[config.mk]
export PLATFORM = ihp-sg13g2
export DESIGN_NAME = updown_mod_counter_flat
export DESIGN_NICKNAME = d
export VERILOG_FILES = /design/src/rtl/updown_mod_counter_if.sv /design/src/rtl/updown_mod_counter.sv /design/src/flat_wrapper.sv
export SDC_FILE = /design/constraint.sdc
export NUM_CORES = 1
export LEC_CHECK = 0
export BUFFER_PORTS_ARGS = -buffer_cell sg13g2_buf_4
export CAP_MARGIN = 10
export CORE_AREA = 18 18 129 132
export DETAILED_ROUTE_END_ITERATION = 16
export DIE_AREA = 0 0 147 150
export GPL_TIMING_DRIVEN = 1
export PLACE_DENSITY = 0.75
export SLEW_MARGIN = 20
export SYNTH_ARGS = -nofsm -noshare
export SYNTH_HDL_FRONTEND = slang
export SYNTH_SLANG_ARGS = --single-unit
[constraint.sdc]
create_clock -name clk -period 1.9 [get_ports clk]
set_input_delay 0.19 -clock clk [delete_from_list [all_inputs] [get_ports clk]]
set_output_delay 0.19 -clock clk [all_outputs]
set_load 0.01 [all_outputs]
[src/rtl/updown_mod_counter_if.sv]
// Command/status bundle for updown_mod_counter.
// roll_cnt is present only when UDMC_ROLLCNT_EN is defined.
interface updown_mod_counter_if #(
  parameter int WIDTH  = 8,
  parameter int STEP_W = 4
`ifdef UDMC_ROLLCNT_EN
  ,
  parameter int ROLL_W = 8
`endif
);
  logic              en;
  logic              load;
  logic              up;
  logic              down;
  logic              sat;
  logic [STEP_W-1:0] step;
  logic [WIDTH-1:0]  data;
  logic [WIDTH-1:0]  max_val;
  logic [WIDTH-1:0]  count;
  logic              at_max;
  logic              at_zero;
  logic              rollover;
  logic              rollunder;
  logic              err;
`ifdef UDMC_ROLLCNT_EN
  logic [ROLL_W-1:0] roll_cnt;
`endif

  modport master (
    output en, load, up, down, sat, step, data, max_val,
`ifdef UDMC_ROLLCNT_EN
    input  roll_cnt,
`endif
    input  count, at_max, at_zero, rollover, rollunder, err
  );

  modport slave (
    input  en, load, up, down, sat, step, data, max_val,
`ifdef UDMC_ROLLCNT_EN
    output roll_cnt,
`endif
    output count, at_max, at_zero, rollover, rollunder, err
  );
endinterface

[src/rtl/updown_mod_counter.sv]
// Up/down counter with programmable modulus and step, wrap or saturate mode.
// Define UDMC_ROLLCNT_EN to add the saturating roll_cnt event counter.
module updown_mod_counter #(
  parameter int WIDTH  = 8,
  parameter int STEP_W = 4,
  parameter int ROLL_W = 8
) (
  input  logic                 clk,
  input  logic                 srst_n,
  updown_mod_counter_if.slave  bus
);

  if (STEP_W > WIDTH || STEP_W < 1 || ROLL_W < 1) begin : g_bad_params
    $error("updown_mod_counter: need 1 <= STEP_W <= WIDTH and ROLL_W >= 1");
  end

  logic [WIDTH-1:0] count_reg, count_next;
  logic             rollover_reg, rollover_next;
  logic             rollunder_reg, rollunder_next;
  logic             err_reg, err_next;

  logic [WIDTH-1:0] step_w;
  logic [WIDTH:0]   max_ext;
  logic [WIDTH:0]   mod_w;
  logic [WIDTH:0]   sum_w;
  logic [WIDTH-1:0] wrap_up_w;
  logic [WIDTH-1:0] wrap_dn_w;
  logic             out_of_range;
  logic             move_req;
  logic             step_too_big;

  // All modulus arithmetic is one bit wider so max_val = all-ones (modulus 2^WIDTH) works.
  assign step_w       = WIDTH'(bus.step);
  assign max_ext      = {1'b0, bus.max_val};
  assign mod_w        = max_ext + (WIDTH+1)'(1);
  assign sum_w        = {1'b0, count_reg} + {1'b0, step_w};
  assign wrap_up_w    = WIDTH'(sum_w - mod_w);
  assign wrap_dn_w    = WIDTH'({1'b0, count_reg} + mod_w - {1'b0, step_w});
  assign out_of_range = (count_reg > bus.max_val);
  assign move_req     = (bus.up ^ bus.down) && (bus.step != '0);
  assign step_too_big = (step_w > bus.max_val);

  always_comb begin
    count_next     = count_reg;
    rollover_next  = 1'b0;
    rollunder_next = 1'b0;
    err_next       = 1'b0;
    if (bus.en) begin
      if (bus.load) begin
        if (bus.data > bus.max_val) begin
          count_next = bus.max_val;
          err_next   = 1'b1;
        end else begin
          count_next = bus.data;
        end
      end else if (out_of_range) begin
        // max_val was lowered under the count: pull it back before honouring any move.
        count_next = bus.max_val;
        err_next   = 1'b1;
      end else if (move_req) begin
        if (step_too_big) begin
          err_next = 1'b1;
        end else if (bus.up) begin
          if (sum_w > max_ext) begin
            rollover_next = 1'b1;
            count_next    = bus.sat ? bus.max_val : wrap_up_w;
          end else begin
            count_next = sum_w[WIDTH-1:0];
          end
        end else begin
          if (count_reg < step_w) begin
            rollunder_next = 1'b1;
            count_next     = bus.sat ? '0 : wrap_dn_w;
          end else begin
            count_next = count_reg - step_w;
          end
        end
      end
    end
  end

  always_ff @(posedge clk or negedge srst_n) begin
    if (!srst_n) begin
      count_reg     <= '0;
      rollover_reg  <= 1'b0;
      rollunder_reg <= 1'b0;
      err_reg       <= 1'b0;
    end else begin
      count_reg     <= count_next;
      rollover_reg  <= rollover_next;
      rollunder_reg <= rollunder_next;
      err_reg       <= err_next;
    end
  end

  assign bus.count     = count_reg;
  assign bus.at_max    = (count_reg == bus.max_val);
  assign bus.at_zero   = (count_reg == '0);
  assign bus.rollover  = rollover_reg;
  assign bus.rollunder = rollunder_reg;
  assign bus.err       = err_reg;

`ifdef UDMC_ROLLCNT_EN
  logic [ROLL_W-1:0] roll_cnt_reg, roll_cnt_next;

  // Counts the same edges that raise a roll pulse, so it tracks the pulses one-for-one.
  always_comb begin
    roll_cnt_next = roll_cnt_reg;
    if (bus.en && bus.load) begin
      roll_cnt_next = '0;
    end else if ((rollover_next || rollunder_next) && (roll_cnt_reg != '1)) begin
      roll_cnt_next = roll_cnt_reg + ROLL_W'(1);
    end
  end

  always_ff @(posedge clk or negedge srst_n) begin
    if (!srst_n) begin
      roll_cnt_reg <= '0;
    end else begin
      roll_cnt_reg <= roll_cnt_next;
    end
  end

  assign bus.roll_cnt = roll_cnt_reg;
`endif

endmodule

[src/flat_wrapper.sv]
// flat-port wrapper written by rule: the top's interface ports become plain ports
module updown_mod_counter_flat 
#(
  parameter int WIDTH  = 8,
  parameter int STEP_W = 4,
  parameter int ROLL_W = 8
)
  (clk, srst_n, bus_en, bus_load, bus_up, bus_down, bus_sat, bus_step, bus_data, bus_max_val, bus_count, bus_at_max, bus_at_zero, bus_rollover, bus_rollunder, bus_err);
  updown_mod_counter_if #(.WIDTH(WIDTH), .STEP_W(STEP_W)) bus_i ();
  input  logic clk;
  input  logic srst_n;
  input wire logic [$bits(bus_i.en)-1:0] bus_en;
  input wire logic [$bits(bus_i.load)-1:0] bus_load;
  input wire logic [$bits(bus_i.up)-1:0] bus_up;
  input wire logic [$bits(bus_i.down)-1:0] bus_down;
  input wire logic [$bits(bus_i.sat)-1:0] bus_sat;
  input wire logic [$bits(bus_i.step)-1:0] bus_step;
  input wire logic [$bits(bus_i.data)-1:0] bus_data;
  input wire logic [$bits(bus_i.max_val)-1:0] bus_max_val;
  output wire logic [$bits(bus_i.count)-1:0] bus_count;
  output wire logic [$bits(bus_i.at_max)-1:0] bus_at_max;
  output wire logic [$bits(bus_i.at_zero)-1:0] bus_at_zero;
  output wire logic [$bits(bus_i.rollover)-1:0] bus_rollover;
  output wire logic [$bits(bus_i.rollunder)-1:0] bus_rollunder;
  output wire logic [$bits(bus_i.err)-1:0] bus_err;
  assign bus_i.en = bus_en;
  assign bus_i.load = bus_load;
  assign bus_i.up = bus_up;
  assign bus_i.down = bus_down;
  assign bus_i.sat = bus_sat;
  assign bus_i.step = bus_step;
  assign bus_i.data = bus_data;
  assign bus_i.max_val = bus_max_val;
  assign bus_count = bus_i.count;
  assign bus_at_max = bus_i.at_max;
  assign bus_at_zero = bus_i.at_zero;
  assign bus_rollover = bus_i.rollover;
  assign bus_rollunder = bus_i.rollunder;
  assign bus_err = bus_i.err;
  updown_mod_counter #(.WIDTH(WIDTH), .STEP_W(STEP_W), .ROLL_W(ROLL_W)) u_core (.clk(clk), .srst_n(srst_n), .bus(bus_i));
endmodule
Word level (Yosys, flattened, before mapping)
Cells that the tools add are included.

storage, ports and cells
  flip-flop bits (word level) = 11
  latch bits = 0
  RAM bits = 0
  ROM bits = 0
  input port bits = 27
  logic and storage cells = 53
  memories = 0

cells by class
  add/subtract/negate cells = 6
  $mul = 0
  div/mod/pow operators = 0
  $lt $le $gt $ge = 5
  equality and inequality tests = 2
  shift operators = 0
  mux-type cells = 30
  bitwise logic cells = 1
  reduce and logical (&&, ||, !) cells = 5

operator list
  cell                   count
  $mux W8                10
  $mux W1                20
  $gt A8 B8 Y1           2
  $sub A8 B4 Y8          2
  $add A8 B4 Y9          1
  $gt A9 B8 Y1           1
  $add A8 B1 Y8 const B  1
  $add A8 B8 Y8          1
  $eq A8 B8 Y1           1
  $gt A4 B8 Y1           1
  $logic_not A8 Y1       1
  $lt A8 B4 Y1           1
  $sub A8 B8 Y8          1
  $reduce_bool A4 Y1     1
  $ne A3 B2 Y1 const B   1
  $reduce_and A3 Y1      1
  $reduce_bool A3 Y1     1
  $logic_and A1 B1 Y1    1
  $xor A1 B1 Y1          1

Logic depth before layout (Yosys ltp)
Gate-level depths: netlist (run 1).

  word-level depth = 10
  gate-level depth with buffers = 15

Worst setup path after synthesis (run 1)
Ideal clock, no wire load.

  kind = register -> register
  start = reg u_core.count_reg[0] (netlist: u_core.bus.count[0])
  end = reg u_core.count_reg[4] (netlist: u_core.bus.count[4])
  library setup time = 0.118 ns
  data arrival time = 1.955 ns
  setup slack = -0.174 ns
  stages on the path, launching flop included = 15
  path buffers = 4
  clock period less this slack = 2.074 ns
  cell sequence = dfrbpq_1 buf_8 nand3_1 a221oi_1 o21ai_1 buf_4 o21ai_1 and4_1 buf_8 nand3_1 o21ai_1 buf_8 mux2_1 a221oi_1 nand2b_1

on the way
  longest elaborated chain between the ends = 9
  elaborated cells between the ends (all ways) = 20
  classes of those cells = add/sub (5); order compare (3); eq/ne (1); mux (9); reduce/logical (2)

RTL lines
  element                                                line                                                source
  start, declared                                        updown_mod_counter.sv:17                            logic [WIDTH-1:0] count_reg, count_next;
  start signal, assigned                                 updown_mod_counter.sv:89                            count_reg <= count_next;
  $add A8 B8 Y8 / $add A8 B4 Y9 (equally long branches)  updown_mod_counter.sv:38, updown_mod_counter.sv:36
  $sub A8 B4 Y8 / $sub A8 B8 Y8 (equally long branches)  updown_mod_counter.sv:38, updown_mod_counter.sv:37
  $mux W8 (on tied branches)                             updown_mod_counter.sv:73, updown_mod_counter.sv:66
  $mux W8 (on tied branches)                             updown_mod_counter.sv:71, updown_mod_counter.sv:64
  $mux W8                                                updown_mod_counter.sv:63                            end else if (bus.up) begin
  $mux W8                                                updown_mod_counter.sv:61                            if (step_too_big) begin
  $mux W8                                                updown_mod_counter.sv:60                            end else if (move_req) begin
  $mux W8                                                updown_mod_counter.sv:56                            end else if (out_of_range) begin
  $mux W8                                                updown_mod_counter.sv:49                            if (bus.load) begin

Parallel ways exist; a longest one is shown, timed or not. The select of a mux whose other input is x is not followed.
A chain may end at the register's enable or synchronous reset.

Worst setup path after layout (run 1)
  start = reg u_core.count_reg[2] (netlist: u_core.bus.count[2])
  end = reg u_core.count_reg[2] (netlist: u_core.bus.count[2])

The elaborated chain is that of the path after synthesis.

==> impl_summary.log, run 1 <==
INFO  metric final_hold_viols = 0
INFO  metric synth_area_leaders = sg13g2_dfrbpq_1, sg13g2_o21ai_1, sg13g2_xnor2_1, sg13g2_nor2_1, sg13g2_nand2_1
INFO  metric data_arrival_time_of_the_critical_path = 2.20 ns
INFO  metric power.combinational.fraction = 0.817
INFO  metric finalWeightedCongestion = 0.543
INFO  metric final_area = 7060 µm²
INFO  metric clock_latency_at_the_later_pin_of_the_worst_skew_pair = 0.17 ns
INFO  metric route.antenna.remaining_nets = 0
INFO  metric drt_wl_total = 15.4 mm
INFO  metric metal3WireLength = 6.92 mm
INFO  metric critPathKind = reg -> reg
INFO  metric cts_tree = done
INFO  metric routed_wire_length_on_metal4 = 1.17 mm
INFO  metric status = complete, but fails checks
INFO  metric synth.yosys.seq_area_share = 0.0997
INFO  metric core_region_area = 12100 µm²
INFO  metric final_critical_path_setup_slack = -0.241 ns
INFO  metric critical_path.cell_chain = o21ai_1 > a221oi_1 > buf_2 > o21ai_1 > buf_2 > mux2_1 > a221oi_1 > nand2b_1 > o21ai_1 > buf_8 > buf_1 > a21oi_2 > o21ai_1 > a221oi_1 > or3_1
INFO  metric max_slew.worst_pin.slew = 0.331 ns
INFO  metric n_antenna_cell = 0
INFO  metric cts_hold_buffers = 0
INFO  metric cell_occurring_most_often_along_the_worst_timing_path = sg13g2_o21ai_1
INFO  metric place_hpwl = 13.0 mm
INFO  metric mappedNetlistArea = 5410 µm²
INFO  metric routed-via-count = 4263
INFO  metric synth_flop_cell = sg13g2_dfrbpq_1
INFO  metric rows = 29
INFO  metric synthMostInstantiatedCell = sg13g2_o21ai_1
INFO  metric grt_start_max_net_pins = 9
INFO  metric fin_total_pwr = 3.18 mW
INFO  metric hp-class = in -> reg
INFO  metric power.share.sequential = 0.147
INFO  metric cell_area_power_density = 450 nW/µm²
INFO  metric metal2Wirelength = 7.22 mm
INFO  metric syn2layout_area_growth = 30.7%
INFO  metric grt_antenna_before_repair = 0
INFO  metric fp.dieW = 147 µm
INFO  metric swShare = 0.471
INFO  metric dpl-instance-area = 6760 µm²
INFO  metric clock-skew-final = 0.00420 ns
INFO  metric start_kind = flip-flop
INFO  metric postSynthAreaPerCell = 10.9 µm²
INFO  metric relSlewSlack = 0.868
INFO  metric total_die_area = 22100 µm²
INFO  metric nWellTaps = 0
INFO  metric clockRootBuffer = sg13g2_buf_4
INFO  metric synthDistinctLibCells = 31
INFO  metric yosysTopAreaCell = sg13g2_dfrbpq_1
INFO  metric fin_worst_hold_slack = 0.181 ns
INFO  metric postSynthCellCount = 496
INFO  metric drc_errors = 0
INFO  metric p_leak = 353 nW
INFO  metric syn-num-nets = 523
INFO  metric cts_inserted_buffers = 3
INFO  metric synthesis.yosys.warnings = 1
INFO  metric htree_num_levels = 1
INFO  metric net_load_switching_power = 1.50 mW
INFO  metric ir_drop = 0.00548 V
INFO  metric detail_route.first_pass.iterations = 5
INFO  metric crit_path_top_delay_cell = sg13g2_dfrbpq_2
INFO  metric violations = setup timing
INFO  metric final_layout_size_suffix_gt1_frac = 0.123
INFO  metric share_clk_of_total_power = 0.036
INFO  metric max_stage_delay = 0.21 ns
INFO  metric grt_pass1_wl = 23.9 mm
INFO  metric min_period = 2.14 ns
INFO  metric drv_fanout = 0
INFO  metric slew_viol_final = 0
INFO  metric max_reg_flops = 8
INFO  metric final_net_count = 712
INFO  metric final_layout_setup_total_negative_slack = -1.58 ns
INFO  metric io-pin-count = 40
INFO  metric vias_cell = 6.23
INFO  metric port_bufs = 39
INFO  metric path_max_fanout = 7
INFO  metric report.final.setup_viol = 9
INFO  metric synth_top_cells_by_count = sg13g2_o21ai_1, sg13g2_nor2_1, sg13g2_nand2_1
INFO  metric critPathRequiredTime = 1.96 ns
INFO  metric max_cap_viol_count = 0
INFO  metric grt_usage = 0.0923
INFO  metric place_worst_setup_slack = -0.200 ns
INFO  metric cts_max_path_buffers = 2
INFO  metric yosys_register_bits = 11
INFO  metric achievable-frequency = 467 MHz
INFO  metric power_report.internal_total = 1.68 mW
INFO  metric rsz0062_at_grt = yes
INFO  metric drt-wirelength-per-cell = 22.5 µm
INFO  metric initialDrtViolationCount = 369
INFO  metric synth_top_area_share = 0.0997
INFO  metric grt-ovfl-total = 0
INFO  metric die_height = 150 µm
INFO  metric number_of_global_route_vias_before_repair = 3953
INFO  metric path_clk_slew = 0.05 ns
INFO  metric initial_core_util = 0.447
INFO  metric critPathCaptureType = flip-flop
INFO  metric layout_worst_path_cycle_share = 1.13
INFO  metric cts.sinks = 11
-- layer usage --
layer	vias to the layer above	track usage	part of all wire
Metal1	2112	-	-
Metal2	1923	0.230	0.47
Metal3	224	0.148	0.45
Metal4	4	0.00172	0.076
Metal5	-	0	0.0031
-- through the flow --
step	utilization	std cells
after global placement	0.559	658
after floorplan	-	496
final	0.584	684
after CTS	0.572	669
after detailed placement	0.559	658
after global routing	0.584	684
-- worst max-delay path, delay by kind of cell (launching register included) --
kind                   cells  cell delay, ns
AOI/OAI and AO/OA          8            0.94
buffers and inverters      4            0.48
and+or+nand+nor            2            0.22
DFF                        1            0.21
muxes                      1            0.16
-- power groups by stage --
stage | combinational [mW] | sequential [mW] | clock, mW
after global placement | 2.27 | 0.468 | 0
after floorplan | 1.57 | 0.444 | 0
after detailed placement | 2.35 | 0.470 | 0
after CTS | 2.45 | 0.469 | 0.114
after global routing | 2.83 | 0.474 | 0.124
final | 2.60 | 0.467 | 0.114
-- final timing paths --
kind / start / to / slack (ns) / cells after the start
worst min register to register: u_core.bus.count[5]$_DFFE_PN0P_ / u_core.bus.count[5]$_DFFE_PN0P_ / 0.52 / 3
max in group asynchronous: srst_n / u_core.bus.count[7]$_DFFE_PN0P_ / 1.42 / 2
worst max-delay path: u_core.bus.count[2]$_DFFE_PN0P_ / u_core.bus.count[2]$_DFFE_PN0P_ / -0.24 / 15
worst max register to register: u_core.bus.count[2]$_DFFE_PN0P_ / u_core.bus.count[2]$_DFFE_PN0P_ / -0.24 / 15
worst min-delay path: bus_en / u_core.bus.err$_DFF_PN0_ / 0.18 / 3
min in group asynchronous: srst_n / u_core.bus.count[0]$_DFFE_PN0P_ / 0.21 / 1
-- kinds of logic after synthesis --
group | Yosys count | synth area share
buffers and inverters | 70 | 0.116
AND/OR/NAND/NOR | 230 | 0.379
AO/OA/AOI/OAI | 130 | 0.249
multiplexers | 14 | 0.0470
flip-flops | 11 | 0.0997
XOR/XNOR | 41 | 0.110
-- what timing repair did --
item                       in CTS  in global routing
resized for setup              10                  7
setup endpoints to repair       8                 10
setup buffers                   7                 15
pin swaps                      17                 21
-- final cells by class --
class / instances / area (µm²)
clock inverters: 1 / 5.44
flip-flops and latches: 11 / 544
inverters: 28 / 154
repair buffers: 226 / 2040
clock buffers: 3 / 43.5
multi-input cells: 415 / 4270
fillers: 705 / 5040
-- cells in the final DEF, fill, tap and decap left out, drive strengths merged, types with 3 or more instances in the layout --
| cell | netlist | routed |
|---|---|---|
| or2 | 3 | 3 |
| xnor2 | 33 | 33 |
| inv | 28 | 29 |
| nor2b | 16 | 16 |
| mux2 | 14 | 14 |
| nand3b | 8 | 8 |
| or3 | 7 | 7 |
| and2 | 8 | 8 |
| a221oi | 18 | 18 |
| dfrbpq | 11 | 11 |
| or4 | 3 | 3 |
| o21ai | 57 | 57 |
| nor3 | 13 | 13 |
| nor4 | 9 | 9 |
| nand2 | 46 | 46 |
| xor2 | 8 | 8 |
| and3 | 5 | 5 |
| nand4 | 6 | 6 |
| nand3 | 29 | 29 |
| nand2b | 26 | 26 |
| a21oi | 34 | 34 |
| a22oi | 8 | 8 |
| buf | 42 | 229 |
| a21o | 13 | 13 |
| nor2 | 49 | 49 |
Power figures use the tool's default switching activity.
==> run 2, diff against run 1 <==
--- a/config.mk
+++ b/config.mk
@@ -7,11 +7,13 @@
 export LEC_CHECK = 0
 export BUFFER_PORTS_ARGS = -buffer_cell sg13g2_buf_4
 export CAP_MARGIN = 10
-export CORE_AREA = 18 18 129 132
+export CELL_PAD_IN_SITES_DETAIL_PLACEMENT = 0
+export CELL_PAD_IN_SITES_GLOBAL_PLACEMENT = 1
+export CORE_AREA = 18 18 133 136
 export DETAILED_ROUTE_END_ITERATION = 16
-export DIE_AREA = 0 0 147 150
+export DIE_AREA = 0 0 151 154
 export GPL_TIMING_DRIVEN = 1
-export PLACE_DENSITY = 0.75
+export PLACE_DENSITY = 0.9
 export SLEW_MARGIN = 20
 export SYNTH_ARGS = -nofsm -noshare
 export SYNTH_HDL_FRONTEND = slang
==> run 2 against run 1 <==
Against the previous run:
- the run still ends with setup timing unresolved
- highest routed layer is now Metal4
- non-clock buffer count down 7
- clock skew down 0.0010 ns
- via count down 2.7%
- largest power group unchanged
==> impl_summary.log, run 2 (synthesis gave the netlist of run 1 again) <==
INFO  metric status = complete, but fails checks (unchanged)
INFO  metric violations = setup timing (unchanged)
INFO  metric grt-ovfl-total = 0 (unchanged)
INFO  metric final_util = 0.540 (was 0.584)
INFO  metric grt_pass1_wl = 25.3 mm (was 23.9 mm)
INFO  metric final_critical_path_setup_slack = -0.306 ns (was -0.241 ns)
INFO  metric grt_antenna_before_repair = 0 (unchanged)
INFO  metric rsz0062_at_grt = yes (unchanged)
INFO  metric achievable-frequency = 453 MHz (was 467 MHz)
INFO  metric max_cap_viol_count = 0 (unchanged)
INFO  metric total_die_area = 23300 µm² (was 22100 µm²)
INFO  metric ir_drop = 0.0122 V (was 0.00548 V)
INFO  metric clock-skew-final = 0.00316 ns (was 0.00420 ns)
INFO  metric grt_start_max_net_pins = 9 (unchanged)
INFO  metric cell_area_power_density = 452 nW/µm² (was 450 nW/µm²)
INFO  metric cts_hold_buffers = 0 (unchanged)
INFO  metric crit-reg2reg-capture = u_core.bus.count[4]$_DFFE_PN0P_ (was u_core.bus.count[2]$_DFFE_PN0P_)
INFO  metric vias_cell = 6.13 (was 6.23)
INFO  metric hp-class = in -> reg (unchanged)
INFO  metric metal3WireLength = 7.09 mm (was 6.92 mm)
INFO  metric rows = 30 (was 29)
INFO  metric cts_tree = done (unchanged)
INFO  metric layout.cells.most_common_list = sg13g2_buf_1, sg13g2_o21ai_1, sg13g2_nor2_1 (unchanged)
INFO  metric initialDrtViolationCount = 347 (was 369)
INFO  metric min_period = 2.21 ns (was 2.14 ns)
INFO  metric drv_fanout = 0 (unchanged)
INFO  metric drc_errors = 0 (unchanged)
INFO  metric fp.dieW = 151 µm (was 147 µm)
INFO  metric slew_viol_final = 0 (unchanged)
INFO  metric nWellTaps = 0 (unchanged)
INFO  metric drt_wl_total = 15.9 mm (was 15.4 mm)
INFO  metric port_bufs = 39 (unchanged)
INFO  metric routed-via-count = 4147 (was 4263)
INFO  metric critPathKind = reg -> reg (unchanged)
INFO  metric start_kind = flip-flop (unchanged)
INFO  metric initial_core_util = 0.415 (was 0.447)
INFO  metric hold_end = u_core.bus.err$_DFF_PN0_ (unchanged)
INFO  metric layout_commonest_cell = sg13g2_buf_1 (unchanged)
INFO  metric number_of_global_route_vias_before_repair = 4037 (was 3953)
INFO  metric minimum_setup_slack_among_reg_to_reg_paths = -0.31 ns (was -0.24 ns)
INFO  metric cts_max_path_buffers = 2 (unchanged)
INFO  metric drt-wirelength-per-cell = 23.5 µm (was 22.5 µm)
INFO  metric critPathCaptureType = flip-flop (unchanged)
INFO  metric reg2reg_from = u_core.bus.count[0]$_DFFE_PN0P_ (was u_core.bus.count[2]$_DFFE_PN0P_)
INFO  metric final_layout_setup_total_negative_slack = -2.19 ns (was -1.58 ns)
INFO  metric n_antenna_cell = 0 (unchanged)
INFO  metric report.final.setup_viol = 9 (unchanged)
INFO  metric final_layout_size_suffix_gt1_frac = 0.127 (was 0.123)
INFO  metric relSlewSlack = 0.891 (was 0.868)
INFO  metric metal2Wirelength = 7.70 mm (was 7.22 mm)
INFO  metric path_clk_slew = 0.05 ns (about the same)
INFO  metric layout_worst_path_cycle_share = 1.16 (was 1.13)
INFO  metric place_hpwl = 13.3 mm (was 13.0 mm)
INFO  metric data_arrival_time_of_the_critical_path = 2.26 ns (was 2.20 ns)
INFO  metric p_leak = 402 nW (was 353 nW)
INFO  metric cts_inserted_buffers = 3 (unchanged)
INFO  metric final_net_count = 705 (was 712)
INFO  metric io-pin-count = 40 (unchanged)
INFO  metric htree_num_levels = 1 (unchanged)
INFO  metric filler_cell_count = 821 (was 705)
INFO  metric detail_route.first_pass.iterations = 4 (was 5)
INFO  metric final_hold_viols = 0 (unchanged)
INFO  metric max_slew.worst_pin.slew = 0.274 ns (was 0.331 ns)
INFO  metric worst_setup_path_startpoint = u_core.bus.count[0]$_DFFE_PN0P_ (was u_core.bus.count[2]$_DFFE_PN0P_)
INFO  metric ff2ff_path_depth = 15 (unchanged)
INFO  metric worst_hold_path.num_cells = 3 (unchanged)
INFO  metric fin_total_pwr = 3.18 mW (about the same)
INFO  metric die_height = 154 µm (was 150 µm)
INFO  metric route.antenna.remaining_nets = 0 (unchanged)
INFO  metric critPathRequiredTime = 1.95 ns (was 1.96 ns)
INFO  metric finalWeightedCongestion = 0.485 (was 0.543)
INFO  metric routed_wire_length_on_metal4 = 1.10 mm (was 1.17 mm)
INFO  metric syn2layout_area_growth = 30.0% (was 30.7%)
INFO  metric clock_latency_at_the_later_pin_of_the_worst_skew_pair = 0.17 ns (about the same)
INFO  metric clockRootBuffer = sg13g2_buf_4 (unchanged)
INFO  metric max_reg_flops = 8 (unchanged)
INFO  metric seqCellArea = 544 µm² (unchanged)
INFO  metric multi_input_comb_area = 4290 µm² (was 4270 µm²)
INFO  metric min-delay-start = bus_en (unchanged)
INFO  metric path_max_fanout = 7 (unchanged)
INFO  metric cts.sinks = 11 (unchanged)
INFO  metric core_region_area = 13000 µm² (was 12100 µm²)
INFO  metric grt_usage = 0.0921 (was 0.0923)
## run 2: where the power goes
part | internal [mW] | switching (mW)
clock | 0.0597 | 0.0544
sequential | 0.408 | 0.0564
combinational | 1.21 | 1.38
## run 2: repair_timing
action	4_1_cts	5_1_grt
endpoints found under the setup margin	8	10
pin swaps	8	15
setup buffers	15	15
resized for setup	10	16
## run 2: area by class of cell
cell class | count | share of cell area
Multi-Input combinational cell | 415 | 0.611
Timing Repair Buffer | 219 | 0.283
Sequential cell | 11 | 0.0775
Inverter | 28 | 0.0220
Clock buffer | 3 | 0.00620
Clock inverter | 1 | 0.000775
## run 2: through the flow
stage	area, µm²	std cells	setup WS, ns	hold WS [ns]
floorplan	5410	496	-0.0827	0.251
global placement	6650	644	-0.270	0.365
detailed placement	6650	644	-0.283	0.366
CTS	6860	663	-0.175	0.176
global route	7030	677	-0.425	0.185
finish	7030	677	-0.306	0.180
## run 2: critical path, stage by stage (launching register included)
cell and delay [ns]:
sg13g2_dfrbpq_2 0.21, sg13g2_buf_2 0.09, sg13g2_buf_4 0.11, sg13g2_nor2_2 0.04, sg13g2_or3_1 0.17, sg13g2_a221oi_1 0.18, sg13g2_buf_2 0.14, sg13g2_o21ai_1 0.10
sg13g2_buf_1 0.09, sg13g2_a21oi_1 0.08, sg13g2_a221oi_1 0.07, sg13g2_o21ai_1 0.22, sg13g2_buf_1 0.17, sg13g2_mux2_1 0.19, sg13g2_a221oi_1 0.14, sg13g2_nand2b_1 0.10
## run 2: worst max-delay path by stage
stage | slack (ns) | cells past startpoint | end
2_1_floorplan | -0.08 | 14 | u_core.bus.count[4]$_DFFE_PN0P_
3_3_place_gp | -0.27 | 15 | u_core.bus.count[2]$_DFFE_PN0P_
3_5_place_dp | -0.28 | 15 | u_core.bus.count[2]$_DFFE_PN0P_
4_1_cts | -0.17 | 15 | u_core.bus.count[2]$_DFFE_PN0P_
5_1_grt | -0.43 | 16 | u_core.bus.count[2]$_DFFE_PN0P_
6_report | -0.31 | 15 | u_core.bus.count[4]$_DFFE_PN0P_
## run 2: metal layers
metal   vias up  share of wire  global-route usage
Metal1     2098              -                   -
Metal2     1874           0.48               0.225
Metal3      175           0.45               0.144
Metal4        0          0.069             0.00807
Metal5        -              0                   0
==> run 3, diff against run 2 <==
--- a/config.mk
+++ b/config.mk
@@ -9,11 +9,11 @@
 export CAP_MARGIN = 10
 export CELL_PAD_IN_SITES_DETAIL_PLACEMENT = 0
 export CELL_PAD_IN_SITES_GLOBAL_PLACEMENT = 1
-export CORE_AREA = 18 18 133 136
+export CORE_AREA = 18 18 100 183
 export DETAILED_ROUTE_END_ITERATION = 16
-export DIE_AREA = 0 0 151 154
+export DIE_AREA = 0 0 118 201
 export GPL_TIMING_DRIVEN = 1
-export PLACE_DENSITY = 0.9
+export PLACE_DENSITY = 0.89
 export SLEW_MARGIN = 20
 export SYNTH_ARGS = -nofsm -noshare
 export SYNTH_HDL_FRONTEND = slang
==> run 3 against run 2 <==
Against the previous run:
- the flow still finishes with violations (setup timing)
- highest routed layer unchanged
- routed wire length up 8.0%
- sequential cell count unchanged
- cell area grew 0.44%
- largest cell class unchanged
- largest power group unchanged
==> impl_summary.log, run 3 (synthesis gave the netlist of run 1 again) <==
INFO  metric power_report.internal_total = 1.73 mW (was 1.68 mW)
INFO  metric layout_commonest_cell = sg13g2_buf_1 (unchanged)
INFO  metric routed-via-count = 4505 (was 4147)
INFO  metric drv_fanout = 0 (unchanged)
INFO  metric htree_num_levels = 1 (unchanged)
INFO  metric share_clk_of_total_power = 0.061 (was 0.036)
INFO  metric hold_end = u_core.bus.err$_DFF_PN0_ (unchanged)
INFO  metric final_critical_path_setup_slack = -0.193 ns (was -0.306 ns)
INFO  metric crit-reg2reg-capture = u_core.bus.count[2]$_DFFE_PN0P_ (was u_core.bus.count[4]$_DFFE_PN0P_)
INFO  metric place_hpwl = 14.6 mm (was 13.3 mm)
INFO  metric violations = setup timing (unchanged)
INFO  metric path_max_fanout = 7 (unchanged)
INFO  metric minimum_setup_slack_among_reg_to_reg_paths = -0.19 ns (was -0.31 ns)
INFO  metric achievable-frequency = 478 MHz (was 453 MHz)
INFO  metric critPathCaptureType = flip-flop (unchanged)
INFO  metric ff2ff_path_depth = 15 (unchanged)
INFO  metric power.combinational.fraction = 0.792 (was 0.818)
INFO  metric grt-ovfl-total = 0 (unchanged)
INFO  metric swShare = 0.470 (was 0.471)
INFO  metric cts_inserted_buffers = 3 (unchanged)
INFO  metric report.final.setup_viol = 8 (was 9)
INFO  metric placed_cells = 660 (was 644)
INFO  metric fin_total_pwr = 3.27 mW (was 3.18 mW)
INFO  metric rsz0062_at_grt = yes (unchanged)
INFO  metric seqCellArea = 546 µm² (was 544 µm²)
INFO  metric n_antenna_cell = 0 (unchanged)
INFO  metric initial_core_util = 0.408 (was 0.415)
INFO  metric final_net_count = 705 (unchanged)
INFO  metric finalWeightedCongestion = 0.523 (was 0.485)
INFO  metric grt_start_max_net_pins = 9 (unchanged)
INFO  metric total_die_area = 23700 µm² (was 23300 µm²)
INFO  metric cts_max_path_buffers = 2 (unchanged)
INFO  metric power.share.sequential = 0.148 (was 0.146)
INFO  metric layout.cells.most_common_list = sg13g2_buf_1, sg13g2_o21ai_1, sg13g2_nor2_1 (unchanged)
INFO  metric worst_hold_path.num_cells = 3 (unchanged)
INFO  metric p_leak = 418 nW (was 402 nW)
INFO  metric relSlewSlack = 0.867 (was 0.891)
INFO  metric multi_input_comb_area = 4270 µm² (was 4290 µm²)
INFO  metric rows = 43 (was 30)
INFO  metric port_bufs = 39 (unchanged)
INFO  metric final_util = 0.532 (was 0.540)
INFO  metric reg2reg_from = u_core.bus.count[2]$_DFFE_PN0P_ (was u_core.bus.count[0]$_DFFE_PN0P_)
INFO  metric filler_cell_count = 852 (was 821)
INFO  metric core_region_area = 13300 µm² (was 13000 µm²)
INFO  metric number_of_global_route_vias_before_repair = 3748 (was 4037)
INFO  metric cts.sinks = 11 (unchanged)
INFO  metric start_kind = flip-flop (unchanged)
INFO  metric fp.dieW = 118 µm (was 151 µm)
INFO  metric drc_errors = 0 (unchanged)
INFO  metric grt_pass1_wl = 26.0 mm (was 25.3 mm)
INFO  metric path_clk_slew = 0.04 ns (was 0.05 ns)
INFO  metric cell_area_power_density = 463 nW/µm² (was 452 nW/µm²)
INFO  metric min-delay-start = bus_en (unchanged)
INFO  metric initialDrtViolationCount = 501 (was 347)
INFO  metric max_reg_flops = 8 (unchanged)
INFO  metric die_height = 201 µm (was 154 µm)
INFO  metric fin_cells = 677 (unchanged)
INFO  metric min_period = 2.09 ns (was 2.21 ns)
INFO  metric critPathKind = reg -> reg (unchanged)
INFO  metric place_worst_setup_slack = -0.259 ns (was -0.283 ns)
INFO  metric final_layout_setup_total_negative_slack = -1.14 ns (was -2.19 ns)
INFO  metric ir_drop = 0.00466 V (was 0.0122 V)
INFO  metric slew_viol_final = 0 (unchanged)
INFO  metric status = complete, but fails checks (unchanged)
INFO  metric clockRootBuffer = sg13g2_buf_8 (was sg13g2_buf_4)
INFO  metric final_hold_viols = 0 (unchanged)
INFO  metric drt-wirelength-per-cell = 25.4 µm (was 23.5 µm)
INFO  metric max_slew.worst_pin.slew = 0.333 ns (was 0.274 ns)
INFO  metric cts_tree = done (unchanged)
INFO  metric syn2layout_area_growth = 30.5% (was 30.0%)
INFO  metric clock-skew-final = 0.00417 ns (was 0.00316 ns)
INFO  metric route.antenna.remaining_nets = 0 (unchanged)
INFO  metric net_load_switching_power = 1.53 mW (was 1.50 mW)
INFO  metric layout_worst_path_cycle_share = 1.10 (was 1.16)
INFO  metric cts_hold_buffers = 0 (unchanged)
INFO  metric io-pin-count = 40 (unchanged)
INFO  metric max_cap_viol_count = 0 (unchanged)
INFO  metric grt_antenna_before_repair = 0 (unchanged)
INFO  metric nWellTaps = 0 (unchanged)
INFO  metric data_arrival_time_of_the_critical_path = 2.10 ns (was 2.26 ns)
INFO  metric detail_route.first_pass.iterations = 5 (was 4)
INFO  metric hp-class = in -> reg (unchanged)
INFO  metric final_layout_size_suffix_gt1_frac = 0.120 (was 0.127)
INFO  metric drt_wl_total = 17.2 mm (was 15.9 mm)
INFO  metric grt_usage = 0.0996 (was 0.0921)
INFO  metric vias_cell = 6.65 (was 6.13)
INFO  metric critPathRequiredTime = 1.91 ns (was 1.95 ns)
INFO  metric clock_latency_at_the_later_pin_of_the_worst_skew_pair = 0.13 ns (was 0.17 ns)
run 3: cell types whose count changed in the layout (fill, tap and decap cells not counted), moves of 2 or more:
cell | before | now
sg13g2_buf_4 | 46 | 40
sg13g2_nand2_2 | 2 | 0
sg13g2_nor2b_2 | 3 | 1
sg13g2_nor2b_1 | 13 | 15
sg13g2_buf_8 | 3 | 9
sg13g2_nand2_1 | 44 | 46
run 3: layout make-up:
type                    count  area share
multi-input cells         415       0.605
repair buffers            219       0.285
flip-flops and latches     11      0.0774
inverters                  28      0.0219
clock buffers               3      0.0100
clock inverters             1    0.000771
run 3: worst max path at each step:
stage	slack [ns]	depth (start not counted)	to	startpoint
CTS	-0.16	13	u_core.bus.count[2]$_DFFE_PN0P_	u_core.bus.count[0]$_DFFE_PN0P_
detailed placement	-0.26	13	u_core.bus.count[6]$_DFFE_PN0P_	bus_step[1]
global route	-0.32	13	u_core.bus.count[2]$_DFFE_PN0P_	u_core.bus.count[0]$_DFFE_PN0P_
floorplan	-0.08	14	u_core.bus.count[4]$_DFFE_PN0P_	u_core.bus.count[0]$_DFFE_PN0P_
finish	-0.19	15	u_core.bus.count[2]$_DFFE_PN0P_	u_core.bus.count[2]$_DFFE_PN0P_
global placement	-0.20	13	u_core.bus.count[6]$_DFFE_PN0P_	bus_step[1]
run 3: power by group through the flow:
stage	combinational, mW	clock [mW]	sequential, mW
after CTS	2.43	0.201	0.476
after global routing	2.81	0.209	0.489
after detailed placement	2.39	0	0.477
after floorplan	1.57	0	0.444
after global placement	2.33	0	0.475
final	2.59	0.198	0.482
run 3: stage by stage:
step                      hold WS (ns)  area [µm²]
after global routing             0.208        7060
after global placement           0.350        6790
after CTS                        0.208        6920
after floorplan                  0.251        5410
final                            0.215        7060
after detailed placement         0.349        6790
run 3: what timing repair did:
item	4_1_cts	5_1_grt
cloned	0	0
pin swaps	19	8
setup endpoints to repair	8	9
resized for setup	7	12
setup buffers	6	9
hold endpoints to repair	0	0
run 3: layer usage:
layer / up-vias / global-route usage / wire length, µm
Metal5: - / 0 / 0
Metal4: 0 / 0.0159 / 3050
Metal3: 407 / 0.0931 / 4960
Metal2: 2003 / 0.324 / 9160
Metal1: 2095 / - / -
run 3: critical path, cell delays in order (launching register included):
cell and delay [ns]:
sg13g2_dfrbpq_2 0.20, sg13g2_buf_1 0.09, sg13g2_nand3_1 0.05, sg13g2_nand3_1 0.09, sg13g2_buf_4 0.10, sg13g2_o21ai_1 0.19
sg13g2_buf_2 0.15, sg13g2_mux2_1 0.17, sg13g2_a221oi_1 0.12, sg13g2_nand2b_1 0.12, sg13g2_o21ai_1 0.11, sg13g2_buf_8 0.13
sg13g2_mux2_1 0.13, sg13g2_o21ai_1 0.06, sg13g2_a221oi_1 0.14, sg13g2_or3_1 0.14
